This design was run with modified .lib files in place of the original ASAP7 PDK's. Gate delays, capacitances and power were changed (see the excerpt below), so these are not the results of the original ASAP7. The PDK's .lef, .gds and wire RC files are unchanged.

### config.mk
export PLATFORM = asap7
export DESIGN_NAME = ksa_mp_add_ctrl
export DESIGN_NICKNAME = d
export VERILOG_FILES = /design/src/rtl/ksa_mp_add_ctrl.sv
export SDC_FILE = /design/constraint.sdc
export NUM_CORES = 1
export LEC_CHECK = 0
export BUFFER_PORTS_ARGS = -buffer_cell BUFx2_ASAP7_75t_R
export CAP_MARGIN = 20
export CORE_ASPECT_RATIO = 2
export CORE_UTILIZATION = 50
export CORNER = WC
export DETAILED_ROUTE_END_ITERATION = 6
export GPL_TIMING_DRIVEN = 0
export PLACE_DENSITY_LB_ADDON = 0.12
export SLEW_MARGIN = 5
export SYNTH_ARGS = -nofsm -noshare
export SYNTH_HDL_FRONTEND = slang
export SYNTH_SLANG_ARGS = --single-unit
export TNS_END_PERCENT = 50
export WC_NLDM_LIB_FILES = /design/modified/asap7sc7p5t_AO_RVT_SS_nldm_211120.lib /design/modified/asap7sc7p5t_INVBUF_RVT_SS_nldm_220122.lib /design/modified/asap7sc7p5t_OA_RVT_SS_nldm_211120.lib /design/modified/asap7sc7p5t_SIMPLE_RVT_SS_nldm_211120.lib /design/modified/asap7sc7p5t_SEQ_RVT_SS_nldm_220123.lib
### constraint.sdc
# times in ps, capacitances in fF
create_clock -name clk -period 1550 [get_ports clk]
set_input_delay 310 -clock clk [delete_from_list [all_inputs] [get_ports clk]]
set_output_delay 310 -clock clk [all_outputs]
set_load 2 [all_outputs]
### src/rtl/ksa_mp_add_ctrl.sv
`default_nettype none
// +----------------------------------------------------------------------------+
// | Module : ksa_mp_add_ctrl                                                   |
// | Desc   : Multi-precision add/sub, one N-bit Kogge-Stone adder time-shared  |
// |          over W slices, LSB slice first, with valid/ready handshakes.      |
// | Rev    : 1.0 - initial release                                             |
// +----------------------------------------------------------------------------+

module ksa_prefix_adder #(
  parameter int N = 16
) (
  input  logic [N-1:0] a,
  input  logic [N-1:0] b,
  input  logic         ci,
  output logic [N-1:0] s,
  output logic         co
);
  localparam int c_L = (N > 1) ? $clog2(N) : 0;

  logic [N-1:0] w_g [0:c_L];
  logic [N-1:0] w_p [0:c_L];
  logic         w_unused_p;

  // Carry-in is folded into bit 0's generate, so group generates are carries.
  generate
    for (genvar i = 0; i < N; i++) begin : g_bit
      assign w_p[0][i] = a[i] ^ b[i];
      if (i == 0) begin : g_lsb
        assign w_g[0][i] = (a[i] & b[i]) | ((a[i] ^ b[i]) & ci);
      end else begin : g_oth
        assign w_g[0][i] = a[i] & b[i];
      end
    end

    for (genvar l = 0; l < c_L; l++) begin : g_lvl
      for (genvar i = 0; i < N; i++) begin : g_node
        if (i >= (1 << l)) begin : g_comb
          assign w_g[l+1][i] = w_g[l][i] | (w_p[l][i] & w_g[l][i-(1<<l)]);
          assign w_p[l+1][i] = w_p[l][i] & w_p[l][i-(1<<l)];
        end else begin : g_pass
          assign w_g[l+1][i] = w_g[l][i];
          assign w_p[l+1][i] = w_p[l][i];
        end
      end
    end

    for (genvar i = 0; i < N; i++) begin : g_sum
      if (i == 0) begin : g_s0
        assign s[i] = w_p[0][i] ^ ci;
      end else begin : g_si
        assign s[i] = w_p[0][i] ^ w_g[c_L][i-1];
      end
    end
  endgenerate

  assign co = w_g[c_L][N-1];

  always_comb begin
    w_unused_p = 1'b0;
    for (int l = 0; l <= c_L; l++) w_unused_p = w_unused_p ^ (^w_p[l]);
  end
endmodule

module ksa_mp_add_ctrl #(
  parameter int N = 16,
  parameter int W = 4
) (
  input  logic           clk,
  input  logic           rst_n,
  input  logic           in_valid,
  output logic           in_ready,
  input  logic [N*W-1:0] op_a,
  input  logic [N*W-1:0] op_b,
  input  logic           op_sub,
  input  logic           cin,
  output logic           out_valid,
  input  logic           out_ready,
  output logic [N*W-1:0] sum,
  output logic           cout,
  output logic           ovf
);
  localparam int c_CW  = (W > 1) ? $clog2(W) : 1;
  localparam int c_MSB = N*W - 1;

  typedef enum logic [1:0] {
    S_IDLE = 2'd0,
    S_RUN  = 2'd1,
    S_DONE = 2'd2
  } state_t;

  state_t          r_state;
  logic [c_CW-1:0] r_cnt;
  logic            r_carry;
  logic [N*W-1:0]  r_a;
  logic [N*W-1:0]  r_b;
  logic [N*W-1:0]  r_sum;
  logic            r_cout;
  logic            r_ovf;

  logic [N-1:0]    w_a_s;
  logic [N-1:0]    w_b_s;
  logic [N-1:0]    w_s;
  logic            w_co;
  logic            w_last;

  always_comb begin
    w_a_s = '0;
    w_b_s = '0;
    for (int i = 0; i < W; i++) begin
      if (int'(r_cnt) == i) begin
        w_a_s = r_a[i*N +: N];
        w_b_s = r_b[i*N +: N];
      end
    end
  end

  assign w_last = (int'(r_cnt) == W - 1);

  ksa_prefix_adder #(.N(N)) u_adder (
    .a  (w_a_s),
    .b  (w_b_s),
    .ci (r_carry),
    .s  (w_s),
    .co (w_co)
  );

  always_ff @(posedge clk or negedge rst_n) begin
    if (!rst_n) begin
      r_state <= S_IDLE;
      r_cnt   <= '0;
      r_carry <= 1'b0;
      r_a     <= '0;
      r_b     <= '0;
      r_sum   <= '0;
      r_cout  <= 1'b0;
      r_ovf   <= 1'b0;
    end else begin
      case (r_state)
        S_IDLE: begin
          if (in_valid) begin
            r_a     <= op_a;
            r_b     <= op_sub ? ~op_b : op_b;
            r_carry <= op_sub ? 1'b1 : cin;
            r_cnt   <= '0;
            r_state <= S_RUN;
          end
        end
        S_RUN: begin
          for (int i = 0; i < W; i++) begin
            if (int'(r_cnt) == i) r_sum[i*N +: N] <= w_s;
          end
          r_carry <= w_co;
          if (w_last) begin
            r_cout  <= w_co;
            r_ovf   <= (r_a[c_MSB] == r_b[c_MSB]) && (w_s[N-1] != r_a[c_MSB]);
            r_cnt   <= '0;
            r_state <= S_DONE;
          end else begin
            r_cnt <= r_cnt + 1'b1;
          end
        end
        S_DONE: begin
          if (out_ready) r_state <= S_IDLE;
        end
        default: r_state <= S_IDLE;
      endcase
    end
  end

  assign in_ready  = (r_state == S_IDLE);
  assign out_valid = (r_state == S_DONE);
  assign sum       = r_sum;
  assign cout      = r_cout;
  assign ovf       = r_ovf;
endmodule

`default_nettype wire

### asap7_excerpts/config.mk
# Some lines of asap7/config.mk
# A value set with ?= is a default, which the design's own settings replace.
export DONT_USE_CELLS          = *x1p*_ASAP7* *xp*_ASAP7*
export DONT_USE_CELLS          += SDF* ICG*
export IO_PLACER_H             ?= M4
export IO_PLACER_V             ?= M5
export PLACE_DENSITY ?= 0.60
export MIN_ROUTING_LAYER       ?= M2
export MIN_CLK_ROUTING_LAYER   ?= M4
export MAX_ROUTING_LAYER       ?= M7
### asap7_excerpts/tech.lef
# Some lines of asap7/lef/asap7_tech_1x_201209.lef
LAYER M2
  TYPE ROUTING ;
  DIRECTION HORIZONTAL ;
  WIDTH 0.018 ;
  PITCH 0.045 0.036 ;
END M2
LAYER M3
  TYPE ROUTING ;
  DIRECTION VERTICAL ;
  PITCH 0.036 ;
  WIDTH 0.018 ;
END M3
LAYER M4
  TYPE ROUTING ;
  DIRECTION HORIZONTAL ;
  PITCH 0.048 ;
  WIDTH 0.024 ;
END M4
LAYER M5
  TYPE ROUTING ;
  DIRECTION VERTICAL ;
  PITCH 0.048 ;
  WIDTH 0.024 ;
END M5
LAYER M6
  TYPE ROUTING ;
  DIRECTION HORIZONTAL ;
  PITCH 0.064 ;
  WIDTH 0.032 ;
END M6
LAYER M7
  TYPE ROUTING ;
  DIRECTION VERTICAL ;
  PITCH 0.064 ;
  WIDTH 0.032 ;
  TYPE ROUTING ;
  DIRECTION VERTICAL ;
END M7
# Some lines of asap7/lef/asap7sc7p5t_28_R_1x_220121a.lef
SITE asap7sc7p5t
  CLASS CORE ;
  SIZE 0.054 BY 0.270 ;
END asap7sc7p5t
### asap7_excerpts/setRC.tcl
# Some lines of asap7/setRC.tcl
# kohm/um and fF/um, for estimates until the routed wires are extracted.
set_layer_rc -layer M2 -resistance 4.62311E-02 -capacitance 1.84542E-01
set_layer_rc -layer M3 -resistance 3.63251E-02 -capacitance 1.53955E-01
set_layer_rc -layer M4 -resistance 2.03083E-02 -capacitance 1.89434E-01
set_layer_rc -layer M5 -resistance 1.93005E-02 -capacitance 1.71593E-01
set_layer_rc -layer M6 -resistance 1.18619E-02 -capacitance 1.76146E-01
set_layer_rc -layer M7 -resistance 1.25311E-02 -capacitance 1.47030E-01
set_wire_rc -signal -resistance 3.23151E-02 -capacitance 1.73323E-01
set_wire_rc -clock -resistance 5.13971E-02 -capacitance 1.44549E-01
### asap7_excerpts/modified/cells.lib
/* modified .lib: these are not the original PDK's values */
/* An excerpt, not the whole library; the values are the modified ones that the flow read. Cells:
   for some kinds of gate, the type with the most total area after synthesis of the first run. It
   also covers part of the worst setup path after synthesis of the first run. Delay tables are given
   for some arcs of that path, cut to the rows and columns near its slews and loads. Where several
   tables fit an arc's edges, the slowest sets its delay; tables that set no delay on this path are
   left out. Further tables are examples, with their first few index points only. All files have the
   units and conditions of the first. Other cells, attributes and tables are omitted. */
/* /design/modified/asap7sc7p5t_AO_RVT_SS_nldm_211120.lib (modified) */
library (asap7sc7p5t_AO_RVT_SS_nldm_211120) {
  delay_model : table_lookup;
  capacitive_load_unit (1,ff);
  leakage_power_unit : "1pW";
  time_unit : "1ps";
  voltage_unit : "1V";
  nom_voltage : 0.63;
  lu_table_template (delay_template_7x7_x1) {
    variable_1 : input_net_transition;
    variable_2 : total_output_net_capacitance;
  }
  cell (AO211x2_ASAP7_75t_R) {
    area : 0.23328;
    leakage_power () {
      value : 4751.06;
    }
    pin (Y) {
      direction : output;
      function : "(A1 * A2) + (B) + (C)";
    }
    pin (A1) {
      direction : input;
      capacitance : 0.826673;
      rise_capacitance : 0.817792;
      fall_capacitance : 0.826673;
    }
    pin (A2) {
      direction : input;
      capacitance : 0.778098;
      rise_capacitance : 0.773679;
      fall_capacitance : 0.778098;
    }
    pin (B) {
      direction : input;
      capacitance : 0.752642;
      rise_capacitance : 0.744323;
      fall_capacitance : 0.752642;
    }
    pin (C) {
      direction : input;
      capacitance : 0.791574;
      rise_capacitance : 0.791574;
      fall_capacitance : 0.789549;
    }
  }
  cell (AO21x1_ASAP7_75t_R) {
    area : 0.08748;
    pin (Y) {
      direction : output;
      function : "(A1 * A2) + (B)";
      timing () {
        related_pin : "B";
        timing_sense : positive_unate;
        timing_type : combinational;
        when : "(!A1 * A2)";
        cell_fall (delay_template_7x7_x1) {
          index_1 ("10, 20, 40");
          index_2 ("1.44, 2.88");
          values ( \
            "34.2039, 41.5029", \
            "36.3711, 43.6702", \
            "40.7035, 48.0258" \
          );
        }
      }
    }
    pin (A1) {
      direction : input;
      capacitance : 0.504216;
      rise_capacitance : 0.504216;
      fall_capacitance : 0.496919;
    }
    pin (A2) {
      direction : input;
      capacitance : 0.517687;
      rise_capacitance : 0.517454;
      fall_capacitance : 0.517687;
    }
    pin (B) {
      direction : input;
      capacitance : 0.518558;
      rise_capacitance : 0.514834;
      fall_capacitance : 0.518558;
    }
  }
}
/* /design/modified/asap7sc7p5t_INVBUF_RVT_SS_nldm_220122.lib (modified) */
library (asap7sc7p5t_INVBUF_RVT_SS_nldm_211120) {
  lu_table_template (delay_template_7x7_x1) {
    variable_1 : input_net_transition;
    variable_2 : total_output_net_capacitance;
  }
  cell (BUFx2_ASAP7_75t_R) {
    area : 0.0729;
    leakage_power () {
      value : 1923.62;
    }
    pin (Y) {
      direction : output;
      function : "A";
    }
    pin (A) {
      direction : input;
      capacitance : 0.41533;
      rise_capacitance : 0.41533;
      fall_capacitance : 0.415227;
    }
  }
  cell (BUFx6f_ASAP7_75t_R) {
    area : 0.1458;
    pin (Y) {
      direction : output;
      function : "A";
      timing () {
        related_pin : "A";
        timing_sense : positive_unate;
        timing_type : combinational;
        cell_rise (delay_template_7x7_x1) {
          index_1 ("10, 20, 40");
          index_2 ("5.76, 11.52, 23.04");
          values ( \
            "27.0763, 33.9407, 47.0535", \
            "30.7419, 37.6054, 50.6896", \
            "37.5039, 44.4663, 57.5413" \
          );
        }
      }
    }
    pin (A) {
      direction : input;
      capacitance : 0.917777;
      rise_capacitance : 0.917777;
      fall_capacitance : 0.916776;
    }
  }
  cell (INVx1_ASAP7_75t_R) {
    area : 0.04374;
    leakage_power () {
      value : 1477.96;
    }
    pin (Y) {
      direction : output;
      function : "!A";
      timing () {
        related_pin : "A";
        timing_sense : negative_unate;
        timing_type : combinational;
        cell_fall (delay_template_7x7_x1) {
          index_1 ("80, 160");
          index_2 ("0.72, 1.44");
          values ( \
            "24.4668, 32.5774", \
            "33.109, 44.3085" \
          );
        }
      }
    }
    pin (A) {
      direction : input;
      capacitance : 0.532465;
      rise_capacitance : 0.532465;
      fall_capacitance : 0.531863;
    }
  }
}
/* /design/modified/asap7sc7p5t_OA_RVT_SS_nldm_211120.lib (modified) */
library (asap7sc7p5t_OA_RVT_SS_nldm_211120) {
  lu_table_template (delay_template_7x7_x1) {
    variable_1 : input_net_transition;
    variable_2 : total_output_net_capacitance;
  }
  power_lut_template (power_template_7x7_x1) {
    variable_1 : input_transition_time;
    variable_2 : total_output_net_capacitance;
  }
  cell (OA21x2_ASAP7_75t_R) {
    area : 0.10206;
    leakage_power () {
      value : 3893.26;
    }
    pin (Y) {
      direction : output;
      function : "(A1 * B) + (A2 * B)";
      internal_power () {
        related_pin : "B";
        when : "(!A1 * A2)";
        rise_power (power_template_7x7_x1) {
          index_1 ("5, 10");
          index_2 ("1.44, 2.88, 5.76");
          values ( \
            "0.196845, 0.205492, 0.213549", \
            "0.194091, 0.202434, 0.210629" \
          );
        }
      }
    }
    pin (A1) {
      direction : input;
      capacitance : 0.600216;
      rise_capacitance : 0.594747;
      fall_capacitance : 0.600216;
    }
    pin (A2) {
      direction : input;
      capacitance : 0.635221;
      rise_capacitance : 0.635221;
      fall_capacitance : 0.63431;
    }
    pin (B) {
      direction : input;
      capacitance : 0.621981;
      rise_capacitance : 0.621981;
      fall_capacitance : 0.61489;
    }
  }
  cell (OA31x2_ASAP7_75t_R) {
    area : 0.2187;
    pin (Y) {
      direction : output;
      function : "(A1 * B1) + (A2 * B1) + (A3 * B1)";
      timing () {
        related_pin : "A1";
        timing_sense : positive_unate;
        timing_type : combinational;
        cell_rise (delay_template_7x7_x1) {
          index_1 ("40, 80");
          index_2 ("1.44, 2.88");
          values ( \
            "79.1401, 88.9158", \
            "98.6332, 108.538" \
          );
        }
      }
    }
    pin (A1) {
      direction : input;
      capacitance : 0.960746;
      rise_capacitance : 0.949103;
      fall_capacitance : 0.960746;
    }
    pin (A2) {
      direction : input;
      capacitance : 0.965729;
      rise_capacitance : 0.956784;
      fall_capacitance : 0.965729;
    }
    pin (A3) {
      direction : input;
      capacitance : 1.17479;
      rise_capacitance : 1.17479;
      fall_capacitance : 1.17111;
    }
    pin (B1) {
      direction : input;
      capacitance : 0.545405;
      rise_capacitance : 0.545405;
      fall_capacitance : 0.538735;
    }
  }
}
/* /design/modified/asap7sc7p5t_SIMPLE_RVT_SS_nldm_211120.lib (modified) */
library (asap7sc7p5t_SIMPLE_RVT_SS_nldm_211120) {
  lu_table_template (delay_template_7x7_x1) {
    variable_1 : input_net_transition;
    variable_2 : total_output_net_capacitance;
  }
  power_lut_template (power_template_7x7_x1) {
    variable_1 : input_transition_time;
    variable_2 : total_output_net_capacitance;
  }
  cell (AND2x2_ASAP7_75t_R) {
    area : 0.08748;
    leakage_power () {
      value : 4291.07;
    }
    pin (Y) {
      direction : output;
      function : "(A * B)";
    }
    pin (A) {
      direction : input;
      capacitance : 0.55042;
      rise_capacitance : 0.55042;
      fall_capacitance : 0.537699;
    }
    pin (B) {
      direction : input;
      capacitance : 0.603177;
      rise_capacitance : 0.602562;
      fall_capacitance : 0.603177;
    }
  }
  cell (AND3x4_ASAP7_75t_R) {
    area : 0.20412;
    pin (Y) {
      direction : output;
      function : "(A * B * C)";
      timing () {
        related_pin : "B";
        timing_sense : positive_unate;
        timing_type : combinational;
        cell_rise (delay_template_7x7_x1) {
          index_1 ("20, 40");
          index_2 ("2.88, 5.76, 11.52");
          values ( \
            "48.4923, 55.8397, 68.1573", \
            "54.2638, 61.5828, 73.834" \
          );
        }
      }
    }
    pin (A) {
      direction : input;
      capacitance : 1.14347;
      rise_capacitance : 1.1429;
      fall_capacitance : 1.14347;
    }
    pin (B) {
      direction : input;
      capacitance : 1.0918;
      rise_capacitance : 1.0918;
      fall_capacitance : 1.05134;
    }
    pin (C) {
      direction : input;
      capacitance : 1.13099;
      rise_capacitance : 1.13099;
      fall_capacitance : 1.08799;
    }
  }
  cell (FAx1_ASAP7_75t_R) {
    area : 0.20412;
    pin (CON) {
      direction : output;
      function : "(!A * !B) + (!A * !CI) + (!B * !CI)";
      timing () {
        related_pin : "CI";
        timing_sense : negative_unate;
        timing_type : combinational;
        when : "(!A * B)";
        cell_rise (delay_template_7x7_x1) {
          index_1 ("40, 80");
          index_2 ("0.72, 1.44");
          values ( \
            "35.8695, 44.6881", \
            "46.0592, 56.5338" \
          );
        }
      }
    }
    pin (SN) {
      direction : output;
      function : "(A * B * !CI) + (A * !B * CI) + (!A * B * CI) + (!A * !B * !CI)";
    }
    pin (A) {
      direction : input;
      capacitance : 1.66461;
      rise_capacitance : 1.66461;
      fall_capacitance : 1.66134;
    }
    pin (B) {
      direction : input;
      capacitance : 1.82137;
      rise_capacitance : 1.82036;
      fall_capacitance : 1.82137;
    }
    pin (CI) {
      direction : input;
      capacitance : 1.38214;
      rise_capacitance : 1.37758;
      fall_capacitance : 1.38214;
    }
  }
  cell (MAJx2_ASAP7_75t_R) {
    area : 0.13122;
    leakage_power () {
      value : 5462.02;
    }
    pin (Y) {
      direction : output;
      function : "(A * B) + (A * C) + (B * C)";
    }
    pin (A) {
      direction : input;
      capacitance : 0.550321;
      rise_capacitance : 0.550038;
      fall_capacitance : 0.550321;
    }
    pin (B) {
      direction : input;
      capacitance : 1.03577;
      rise_capacitance : 1.02745;
      fall_capacitance : 1.03577;
    }
    pin (C) {
      direction : input;
      capacitance : 0.873795;
      rise_capacitance : 0.873795;
      fall_capacitance : 0.872105;
    }
  }
  cell (NAND2x1_ASAP7_75t_R) {
    area : 0.08748;
    leakage_power () {
      value : 1713.43;
    }
    pin (Y) {
      direction : output;
      function : "(!A) + (!B)";
      timing () {
        related_pin : "A";
        timing_sense : negative_unate;
        timing_type : combinational;
        cell_fall (delay_template_7x7_x1) {
          index_1 ("20, 40, 80");
          index_2 ("0.72, 1.44");
          values ( \
            "20.2621, 24.9867", \
            "25.2903, 30.9527", \
            "32.1895, 39.6693" \
          );
        }
      }
      internal_power () {
        related_pin : "B";
        rise_power (power_template_7x7_x1) {
          index_1 ("5, 10");
          index_2 ("0.72, 1.44");
          values ( \
            "0.195091, 0.201193", \
            "0.187079, 0.194719" \
          );
        }
      }
    }
    pin (A) {
      direction : input;
      capacitance : 0.869405;
      rise_capacitance : 0.869405;
      fall_capacitance : 0.838875;
    }
    pin (B) {
      direction : input;
      capacitance : 0.868977;
      rise_capacitance : 0.868891;
      fall_capacitance : 0.868977;
    }
  }
  cell (NOR2x1_ASAP7_75t_R) {
    area : 0.08748;
    leakage_power () {
      value : 1568.93;
    }
    pin (Y) {
      direction : output;
      function : "(!A * !B)";
      timing () {
        related_pin : "A";
        timing_sense : negative_unate;
        timing_type : combinational;
        cell_rise (delay_template_7x7_x1) {
          index_1 ("5, 10, 20");
          index_2 ("0.72, 1.44");
          values ( \
            "18.9648, 25.2889", \
            "21.1844, 27.5555", \
            "25.027, 31.4456" \
          );
        }
      }
    }
    pin (A) {
      direction : input;
      capacitance : 1.09064;
      rise_capacitance : 1.05919;
      fall_capacitance : 1.09064;
    }
    pin (B) {
      direction : input;
      capacitance : 1.10856;
      rise_capacitance : 1.10856;
      fall_capacitance : 1.10656;
    }
  }
  cell (OR2x2_ASAP7_75t_R) {
    area : 0.08748;
    leakage_power () {
      value : 2399.82;
    }
    pin (Y) {
      direction : output;
      function : "(A) + (B)";
      timing () {
        related_pin : "A";
        timing_sense : positive_unate;
        timing_type : combinational;
        cell_rise (delay_template_7x7_x1) {
          index_1 ("5, 10");
          index_2 ("1.44, 2.88");
          values ( \
            "23.5892, 28.3874", \
            "25.292, 30.0857" \
          );
        }
      }
    }
    pin (A) {
      direction : input;
      capacitance : 0.439922;
      rise_capacitance : 0.432118;
      fall_capacitance : 0.439922;
    }
    pin (B) {
      direction : input;
      capacitance : 0.452744;
      rise_capacitance : 0.452744;
      fall_capacitance : 0.451808;
    }
  }
  cell (TIEHIx1_ASAP7_75t_R) {
    area : 0.04374;
    leakage_power () {
      value : 1.72664;
    }
    pin (H) {
      direction : output;
      function : "1";
    }
  }
  cell (XOR2x2_ASAP7_75t_R) {
    area : 0.16038;
    leakage_power () {
      value : 5595.6;
    }
    pin (Y) {
      direction : output;
      function : "(A * !B) + (!A * B)";
      timing () {
        related_pin : "A";
        timing_sense : positive_unate;
        timing_type : combinational;
        when : "!B";
        cell_rise (delay_template_7x7_x1) {
          index_1 ("5, 10, 20");
          index_2 ("1.44, 2.88, 5.76");
          values ( \
            "29.1569, 34.5461, 43.8317", \
            "30.4426, 35.8203, 45.0993", \
            "32.6573, 38.0348, 47.2989" \
          );
        }
      }
    }
    pin (A) {
      direction : input;
      capacitance : 0.8642;
      rise_capacitance : 0.799177;
      fall_capacitance : 0.8642;
    }
    pin (B) {
      direction : input;
      capacitance : 0.919179;
      rise_capacitance : 0.919179;
      fall_capacitance : 0.911015;
    }
  }
}
/* /design/modified/asap7sc7p5t_SEQ_RVT_SS_nldm_220123.lib (modified) */
library (asap7sc7p5t_SEQ_RVT_SS_nldm_220123) {
  lu_table_template (delay_template_7x7) {
    variable_1 : input_net_transition;
    variable_2 : total_output_net_capacitance;
  }
  power_lut_template (passive_power_template_7x1) {
    variable_1 : input_transition_time;
  }
  cell (DFFASRHQNx1_ASAP7_75t_R) {
    area : 0.37908;
    leakage_power () {
      value : 5566.1;
    }
    pin (QN) {
      direction : output;
      function : "IQN";
      timing () {
        related_pin : "CLK";
        timing_sense : non_unate;
        timing_type : rising_edge;
        cell_rise (delay_template_7x7) {
          index_1 ("5, 10");
          index_2 ("2.88, 5.76, 11.52");
          values ( \
            "150.388, 184.975, 245.105", \
            "153.26, 187.846, 247.98" \
          );
        }
      }
    }
    pin (CLK) {
      direction : input;
      capacitance : 0.355865;
      rise_capacitance : 0.355865;
      fall_capacitance : 0.355385;
      internal_power () {
        when : "(!D * !RESETN * !SETN * !QN)";
        rise_power (passive_power_template_7x1) {
          index_1 ("5, 10, 20");
          values ( \
            "0.252599, 0.250728, 0.247765" \
          );
        }
      }
    }
    pin (D) {
      direction : input;
      capacitance : 0.432805;
      rise_capacitance : 0.432805;
      fall_capacitance : 0.427788;
    }
    pin (RESETN) {
      direction : input;
      capacitance : 0.5773;
      rise_capacitance : 0.5773;
      fall_capacitance : 0.574874;
    }
    pin (SETN) {
      direction : input;
      capacitance : 0.841656;
      rise_capacitance : 0.841656;
      fall_capacitance : 0.841238;
    }
    ff (IQN,IQNN) {
      clear : "!SETN";
      clocked_on : "CLK";
      next_state : "!D";
      preset : "!RESETN";
    }
  }
}
The following results are with the modified .lib, not the original.
# The excerpt's cells in the synthesized netlist of the first run
# synth_cell_usage
cell_type,count,total_area_um2
DFFASRHQNx1,199,75.437
NAND2x1,151,13.209
OA21x2,111,11.329
XOR2x2,69,11.066
AO211x2,33,7.698
AO21x1,83,7.261
AND2x2,80,6.998
NOR2x1,66,5.774
BUFx2,66,4.811
INVx1,103,4.505
OA31x2,9,1.968
MAJx2,13,1.706
OR2x2,12,1.050
BUFx6f,3,0.437
FAx1,2,0.408
AND3x4,1,0.204
TIEHIx1,1,0.044
other types (23),146,18.954
all cells,1148,172.860

# Slew, load and delay along the worst setup path after synthesis of the first run
# Ideal clock, no wire load.
# synth_path_start
kind,register to register
launch_clock_arrival_ps,0.0
# synth_path_arcs
cell_type,pins,edges,input_slew_ps,load_cap_fF,arc_delay_ps,t_out_ps
DFFASRHQNx1,CLK to QN,rise to rise,0.0,3.52,155.2,155.2
BUFx12f,A to Y,rise to rise,109.8,7.80,49.8,205.1
BUFx12f,A to Y,rise to rise,20.9,6.23,27.9,232.9
BUFx6f,A to Y,rise to rise,15.1,5.80,29.0,261.9
BUFx6f,A to Y,rise to rise,20.6,7.92,33.5,295.5
BUFx2,A to Y,rise to rise,25.7,6.01,49.0,344.5
BUFx2,A to Y,rise to rise,49.5,7.01,60.0,404.4
NAND2x1,A to Y,rise to fall,57.1,0.42,25.6,430.0
OA211x2,B to Y,fall to fall,30.0,0.52,88.5,518.5
AO21x1,B to Y,fall to fall,30.7,1.82,40.6,559.1
FAx1,B to CON,fall to rise,23.9,3.44,67.7,626.8
INVx1,A to Y,rise to fall,119.8,1.38,37.6,664.5
FAx1,CI to CON,fall to rise,41.2,1.24,42.6,707.0
OA211x2,C to Y,rise to rise,66.4,2.66,88.1,795.1
OA31x2,A1 to Y,rise to rise,49.3,1.92,86.9,882.1
OA21x2,A1 to Y,rise to rise,38.8,1.99,67.4,949.5
OA21x2,A1 to Y,rise to rise,36.0,2.09,66.7,1016.2
AND3x4,B to Y,rise to rise,37.0,4.05,56.4,1072.5
OA31x2,A2 to Y,rise to rise,29.8,0.43,63.3,1135.9
# synth_path_end
arrival_time_ps,1135.9
required_time_ps,1492.4
path_slack_ps,356.6

The following results are with the modified .lib, not the original.
==> reports/results.txt, run 1 <==
post_cts resized -> 0
clock slew at reported path FFs -> 21 ps
share of layout cells above drive strength 1 -> 0.437
final WL -> 4120 µm
# setup viols final -> 0
Slew Limit Fails -> 0
Syn Inst Count -> 1,148
min Tclk post-route -> 1336 ps
area grow syn2layout -> 21.8%
Max Clk Rate -> 748 MHz
final hold violations -> 0
Max Fanout on Critical Path -> 10
largest net degree at the start of global routing -> 74
Vias/cell -> 6.64
Post-Syn Area -> 173 µm²
FF+latch count, synth -> 199
cell taking the most area after synthesis -> DFFASRHQNx1
# Post-CTS Setup Buffers -> 0
most frequent cells in the layout -> 266 x BUFx2, 199 x DFFASRHQNx1, 199 x TIEHIx1
final net count -> 1,703
gp weighted congestion -> 0.603
Die Span X -> 15.1 µm
Post-synth top flop -> DFFASRHQNx1
cts hold-fix bufs -> 0
Routed Antenna Nets -> 0
RSZ-0062 raised after global routing -> false
number of top-level pins -> 202
Filler Cell Count -> 1,823
Slew Limit Headroom -> 0.369
FF+latch area -> 75.4 µm²
# DRC -> 0
HP Class -> flop to flop
HPWL Detailed -> 3340 µm
Initial DRC Count -> 295
diode count -> 0
Final Cycle Share -> 0.862
Routed wire per std cell -> 2.32 µm
Netlist cell types -> 40
Worst Tran Pin Value -> 202 ps
clk buf depth -> 2
CTS root buf -> BUFx8
outcome -> completed
Site Rows -> 97
Core ar. -> 342 µm²
origin of the worst setup path -> r_cnt[0]
Clock Skews -> 9.92 ps
WP data arrival -> 1396 ps
clock sink count -> 199
Starting Density -> 0.505
area fraction of the dominant cell type after synthesis -> 0.436
worst skew pair latency -> 113 ps
top cells by area, synth -> DFFASRHQNx1 44%, NAND2x1 7.6%, OA21x2 6.6%
max-cap violation count -> 0
Port Buffers -> 200
routed wl M3 -> 2250 µm
Syn Area/Cell -> 0.151 µm²
Num CTS Buffers -> 17
Crit. End Element -> flop
H-tree depth -> 4
detailed-routing wirelength on M2 -> 1340 µm
Overflow after GRT -> 0
Vias -> 11,800
Hold Path Origin -> r_a[61]
Initial DRT Pass Iterations -> 3
asr flop ratio synth -> 1.00
Syn. warnings -> 1
M4 wire len -> 366 µm
total track usage -> 0.118
Worst setup SP type -> flop
footprint of the multi-input gates -> 86.6 µm²
vias in the first global route -> 11,200
DIE AREA -> 429 µm²
final setup TNS -> 0 ps
TritonCTS clock tree -> built
global-route wire length before repair -> 6200 µm
leading cell type in the layout, fill and taps excluded -> BUFx2
WP data required -> 1610 ps
kind of critical path -> flop to flop
worst reg2reg startpoint -> r_cnt[0]
post-synthesis sequential area ratio -> 0.436
chip height -> 28.3 µm
[synth_stat cells (all sizes together) (6+ instances only)]
master,count
OR2,12
OAI21,13
OA211,26
AO221,7
MAJ,13
AOI21,29
AO211,33
OA21,111
DFFASRHQN,199
NAND2,151
BUF,75
AOI211,6
INV,105
NOR2,69
XNOR2,18
OA31,9
XOR2,69
AO21,83
OR3,8
AND2,80
AO22,10
[area by class of cell]
class	count	share of cell area
Buffer	75	0.0291
Tap cell	194	0.0269
Multi-Input combinational cell	768	0.411
Clock buffer	20	0.0280
Clock inverter	12	0.00921
Inverter	105	0.0221
Timing Repair Buffer	202	0.0739
Sequential cell	199	0.358
Tie cell	199	0.0413
[critical path: stages (launching register included)]
cell,delay [ps]
DFFASRHQNx1,170
BUFx12f,52
BUFx12f,30
BUFx6f,33
BUFx6f,38
BUFx2,65
BUFx2,76
NAND2x1,30
OA211x2,93
AO21x1,47
FAx1,78
INVx1,41
FAx1,48
OA211x2,95
OA31x2,96
OA21x2,73
OA21x2,73
AND3x4,60
OA31x2,67
[layer usage]
| metal | vias to the layer above | global-route usage | share of wire |
|---|---|---|---|
| M1 | 4391 | - | - |
| M2 | 6562 | 0.238 | 0.32 |
| M3 | 722 | 0.268 | 0.55 |
| M4 | 112 | 0.0287 | 0.089 |
| M5 | 0 | 0.0354 | 0.038 |
| M6 | 0 | 0 | 0 |
| M7 | - | 0 | 0 |
[sequential cells by signal, summed over array words and instances, names as in the netlist]
| signal | flops |
|---|---|
| sum | 64 |
| r_carry | 1 |
| ovf | 1 |
| r_cnt | 2 |
| r_state | 2 |
| r_b | 64 |
| r_a | 64 |
| cout | 1 |
[cell families (layout without fill, tap and decap cells)]
family	count (synthesis)	count (layout)	synth area share
AO/OA/AOI/OAI	334	334	0.236
AND/OR/NAND/NOR	332	332	0.172
flip-flops	199	199	0.436
buffers and inverters	180	414	0.0623
XOR/XNOR	87	87	0.0807
adder cells (fa/ha/maj)	15	15	0.0122
other	1	199	0.000253
[worst paths after layout]
path	to	slack, ps	cells after the start
max	sum[14]	214	18
min	r_a[61]	133	2
max reg2reg	sum[14]	214	18
min reg2reg	r_a[61]	133	2
max in group asynchronous	r_a[56]	1126	3
min in group asynchronous	sum[42]	178	1
[per-stage QoR]
stage	cells	area, µm²	hold slack [ps]	utilization	worst slack (ps)
2_1_floorplan	1346	182	125	-	357
3_3_place_gp	1740	202	133	0.590	234
3_5_place_dp	1742	203	133	0.592	229
4_1_cts	1774	211	133	0.615	219
5_1_grt	1774	211	137	0.615	182
6_report	1774	211	133	0.615	214
Power of run 1 is not shown: default switching activity piles up to over one toggle a cycle in this logic, so the estimate is an artifact.
==> run 2, diff against run 1 <==
--- a/config.mk
+++ b/config.mk
@@ -8,7 +8,7 @@
 export BUFFER_PORTS_ARGS = -buffer_cell BUFx2_ASAP7_75t_R
 export CAP_MARGIN = 20
 export CORE_ASPECT_RATIO = 2
-export CORE_UTILIZATION = 50
+export CORE_UTILIZATION = 35
 export CORNER = WC
 export DETAILED_ROUTE_END_ITERATION = 6
 export GPL_TIMING_DRIVEN = 0
==> constraint.sdc (replaced) <==
# times in ps, capacitances in fF
create_clock -name clk -period 1130 [get_ports clk]
set_input_delay 226 -clock clk [delete_from_list [all_inputs] [get_ports clk]]
set_output_delay 226 -clock clk [all_outputs]
set_load 2 [all_outputs]
The following results are with the modified .lib, not the original.
==> run 2 against run 1 <==
First-iteration DRC count shrank 40%. Final area grew 1.0%. Die area grew 38%. Wire length grew 9.9%. Count of clock-buffer cells in the layout grew 2. Register-to-register slack lost 180 ps. Flip-flop and latch count is the same. Fmax grew 22%. Clock skew grew 0.51 ps. Core utilization shrank 18 points.
==> reports/results.txt, run 2 (synthesized netlist as in run 1, its figures left out) <==
Filler Cell Count -> 2,548
clk buf depth -> 2
Worst Tran Pin Value -> 217 ps
share of layout cells above drive strength 1 -> 0.442
min Tclk post-route -> 1095 ps
Starting Density -> 0.352
Site Rows -> 116
Critical path buffers and inverters -> 6
area grow syn2layout -> 23.1%
Routed Antenna Nets -> 0
worst skew pair latency -> 114 ps
chip height -> 33.4 µm
most frequent cells in the layout -> 262 x BUFx2, 199 x DFFASRHQNx1, 199 x TIEHIx1
clock sink count -> 199
WP data arrival -> 1154 ps
vias in the first global route -> 11,000
Worst R2R Setup Slack -> 35 ps
kind of critical path -> flop to flop
Worst R2R End -> sum[14]
DIE AREA -> 592 µm²
max-cap violation count -> 0
Worst setup SP type -> flop
dpl cells -> 1,781
Max Clk Rate -> 913 MHz
CP max-delay cell -> DFFASRHQNx1
Num CTS Buffers -> 17
Max Fanout on Critical Path -> 10
Vias -> 11,800
fin area -> 213 µm²
total track usage -> 0.0924
Initial DRT Pass Iterations -> 4
Core ar. -> 490 µm²
origin of the worst setup path -> r_cnt[1]
CTS root buf -> BUFx8
Routed wire per std cell -> 2.48 µm
HP Class -> input pin to async pin
number of top-level pins -> 202
clock slew at reported path FFs -> 21 ps
Die Span X -> 17.7 µm
Crit path depth -> 15
most used cell, CP -> BUFx3
final WL -> 4530 µm
diode count -> 0
Slew Limit Fails -> 0
global-route wire length before repair -> 6640 µm
max incr delay on CP -> 122 ps
Top Family by Delay on Critical Path -> compound AO/OA/AOI/OAI gates
outcome -> completed
WP data required -> 1189 ps
Vias/cell -> 6.48
cts hold-fix bufs -> 0
final net count -> 1,713
placed cell areas -> 205 µm²
final cell count without fillers -> 1,822
leading cell type in the layout, fill and taps excluded -> BUFx2
r2r worst-path depth -> 15
critical path endpoint -> sum[14]
pre-CTS setup slack -> -102 ps
worst reg2reg startpoint -> r_cnt[1]
Slew Limit Headroom -> 0.321
largest net degree at the start of global routing -> 77
gp weighted congestion -> 0.586
sequence of cells on the critical path -> BUFx3 -> BUFx2 -> BUFx3 -> BUFx2 -> BUFx3 -> AO21x1 -> FAx1 -> INVx1 -> FAx1 -> OA211x2 -> OA31x2 -> OA21x2 -> OA21x2 -> AOI21x1 -> OA31x2
H-tree depth -> 4
final hold violations -> 0
Port Buffers -> 200
RSZ-0062 raised after global routing -> false
TritonCTS clock tree -> built
Overflow after GRT -> 0
HPWL Detailed -> 3630 µm
Crit. End Element -> flop
Initial DRC Count -> 176
worst setup margin -> 35.0 ps
Clock Skews -> 10.4 ps
Final Cycle Share -> 0.969
# setup viols final -> 0
# DRC -> 0
[run 2: per-stage QoR]
stage | setup TNS [ps] | util | hold WS (ps)
2_1_floorplan | -5.48 | - | 125
3_3_place_gp | -850 | 0.415 | 133
3_5_place_dp | -805 | 0.418 | 132
4_1_cts | 0 | 0.434 | 117
5_1_grt | 0 | 0.434 | 109
6_report | 0 | 0.434 | 119
[run 2: layout make-up]
type,instances,area [µm²],area share
tie cells,199,8.70,0.0409
clock inverters,10,0.919,0.00432
inverters,105,4.65,0.0219
plain buffers,73,6.39,0.0300
repair buffers,214,17.0,0.0797
multi-input cells,768,86.7,0.408
clock buffers,22,6.17,0.0290
well taps,232,6.77,0.0318
flip-flops and latches,199,75.4,0.355
[run 2: worst min path at each step]
stage | endpoint | slack [ps] | cells after the start
2_1_floorplan | r_carry | 125 | 1
4_1_cts | r_a[53] | 117 | 2
5_1_grt | sum[11] | 109 | 2
3_5_place_dp | r_a[25] | 132 | 2
6_report | sum[10] | 119 | 2
3_3_place_gp | r_a[25] | 133 | 2
[run 2: metal layers]
layer,up-vias,track usage,routed length [µm]
M7,-,0,0
M6,0,0,0
M5,0,0.0313,178
M4,95,0.0263,332
M3,607,0.197,2300
M2,6701,0.196,1710
M1,4412,-,-
[run 2: worst reg2reg max path, stage delays in order (launching register included)]
cell and delay (ps):
DFFASRHQNx1 122, BUFx3 44, BUFx2 66, BUFx3 67
BUFx2 78, BUFx3 68, AO21x1 46, FAx1 34
INVx1 28, FAx1 31, OA211x2 106, OA31x2 75
OA21x2 74, OA21x2 76, AOI21x1 42, OA31x2 87
[run 2: timing repair]
action	in CTS	in global routing
pin swaps	8	9
endpoints found under the setup margin	18	5
cloned	0	0
resized for setup	0	2
setup buffers	8	3
Power of run 2 is left out for the same reason.
==> run 3, diff against run 2 <==
--- a/config.mk
+++ b/config.mk
@@ -13,6 +13,7 @@
 export DETAILED_ROUTE_END_ITERATION = 6
 export GPL_TIMING_DRIVEN = 0
 export PLACE_DENSITY_LB_ADDON = 0.12
+export REMOVE_ABC_BUFFERS = 1
 export SLEW_MARGIN = 5
 export SYNTH_ARGS = -nofsm -noshare
 export SYNTH_HDL_FRONTEND = slang
The following results are with the modified .lib, not the original.
==> run 3 against run 2 <==
Cell count up 0.49%. Worst hold slack gained 3.3 ps. Non-clock buffer count up 10. Wire length down 18%. Fmax rose by 0.45%. Via count down 3.1%. Core utilization is 0.94 points higher. Register-to-register slack gained 5 ps. Largest cell class unchanged.
==> reports/results.txt, run 3 (synthesized netlist as in run 1, its figures left out) <==
HP Class -> input pin to async pin
clk buf depth -> 2
diode count -> 0
clock slew at reported path FFs -> 20 ps
Clock Skews -> 12.5 ps
Slew Limit Fails -> 0
number of top-level pins -> 202
Initial DRT Pass Iterations -> 4
chip height -> 33.4 µm
Vias -> 11,400
RSZ-0062 raised after global routing -> false
clock sink count -> 199
cts hold-fix bufs -> 0
Slew Limit Headroom -> 0.328
max incr delay on CP -> 141 ps
# DRC -> 0
final cell count without fillers -> 1,831
WP data required -> 1186 ps
Worst setup SP type -> flop
Routed wire per std cell -> 2.03 µm
Site Rows -> 116
Core ar. -> 490 µm²
gp weighted congestion -> 0.548
DIE AREA -> 592 µm²
Routed Antenna Nets -> 0
# setup viols final -> 0
Crit path depth -> 17
Final Cycle Share -> 0.965
Die Span X -> 17.7 µm
outcome -> completed
Initial DRC Count -> 186
Overflow after GRT -> 0
r2r worst-path depth -> 17
final hold violations -> 0
CTS root buf -> BUFx8
Critical path buffers and inverters -> 7
TritonCTS clock tree -> built
Port Buffers -> 201
dpl cells -> 1,789
WP data arrival -> 1146 ps
total track usage -> 0.0768
final net count -> 1,723
Top Family by Delay on Critical Path -> compound AO/OA/AOI/OAI gates
CP max-delay cell -> DFFASRHQNx1
Crit. End Element -> flop
share of layout cells above drive strength 1 -> 0.443
Starting Density -> 0.352
max-cap violation count -> 0
area grow syn2layout -> 25.7%
H-tree depth -> 4
final WL -> 3730 µm
largest net degree at the start of global routing -> 74
most frequent cells in the layout -> 199 x DFFASRHQNx1, 199 x TIEHIx1, 199 x BUFx2
final setup TNS -> 0 ps
Worst Tran Pin Value -> 215 ps
kind of critical path -> flop to flop
final hold slack -> 122 ps
Max Clk Rate -> 917 MHz
Num CTS Buffers -> 17
min Tclk post-route -> 1090 ps
Max Fanout on Critical Path -> 37
sequence of cells on the critical path -> BUFx6f -> BUFx4f -> BUFx6f -> BUFx3 -> BUFx12f -> CKINVDCx11 -> OA211x2 -> AO21x1 -> FAx1 -> INVx1 -> FAx1 -> OA211x2 -> OA31x2 -> OA21x2 -> OA21x2 -> AND3x4 -> OA31x2
HPWL Detailed -> 2880 µm
global-route wire length before repair -> 5830 µm
Vias/cell -> 6.25
worst skew pair latency -> 114 ps
vias in the first global route -> 10,800
-- run 3: changes by cell type in the layout (fill, tap and decap cells not counted), moves of 3 or more --
cell | previous run | this run
BUFx3 | 16 | 29
BUFx2 | 262 | 199
BUFx4f | 0 | 21
INVx4 | 5 | 1
BUFx6f | 1 | 38
BUFx8 | 5 | 2
BUFx16f | 16 | 20
BUFx12f | 5 | 2
-- run 3: area by class of cell --
cell class,count,area [µm²]
clock inverter,13,1.09
tie,199,8.70
fill,2516,273
timing repair buffer,297,28.2
tap,232,6.77
sequential,199,75.4
inverter,105,4.97
clock buffer,18,5.57
multi-input combinational,768,86.6
-- run 3: per-stage QoR --
step	worst slack (ps)	util	area (µm²)
after floorplan	-992	-	175
after global routing	4.10	0.443	217
final	40.0	0.443	217
after detailed placement	-162	0.426	209
after CTS	9.29	0.441	216
after global placement	-1547	0.401	197
-- run 3: worst register-to-register path: stages (launching register included) --
cell         delay [ps]
DFFASRHQNx1         141
BUFx6f               43
BUFx4f               36
BUFx6f               32
BUFx3                40
BUFx12f              34
CKINVDCx11           22
OA211x2             103
AO21x1               41
FAx1                 47
INVx1                34
FAx1                 41
OA211x2              82
OA31x2               85
OA21x2               65
OA21x2               64
AND3x4               56
OA31x2               69
-- run 3: timing repair --
action                                  in CTS  in global routing
gates resized for setup                      5                  5
pin swaps                                    6                 12
setup buffers                                5                  4
endpoints found under the setup margin      26                  5
gates cloned                                 0                  0
-- run 3: layer usage --
layer,wire (µm),GRT usage,up-vias
M7,0,0,-
M6,0,0,0
M5,82,0.0191,0
M4,309,0.0268,54
M3,1690,0.142,487
M2,1640,0.191,6472
M1,-,-,4430
-- run 3: path summary, 6_finish.rpt --
check                      startpoint       to  slack (ps)
max                          r_cnt[1]  sum[46]          40
min                             rst_n  r_a[29]         122
max reg2reg                  r_cnt[1]  sum[46]          40
min reg2reg                   r_a[25]  r_a[25]         132
max in group asynchronous       rst_n  r_a[49]         864
min in group clk              op_a[5]   r_a[5]         127
Power of run 3 is left out for the same reason.
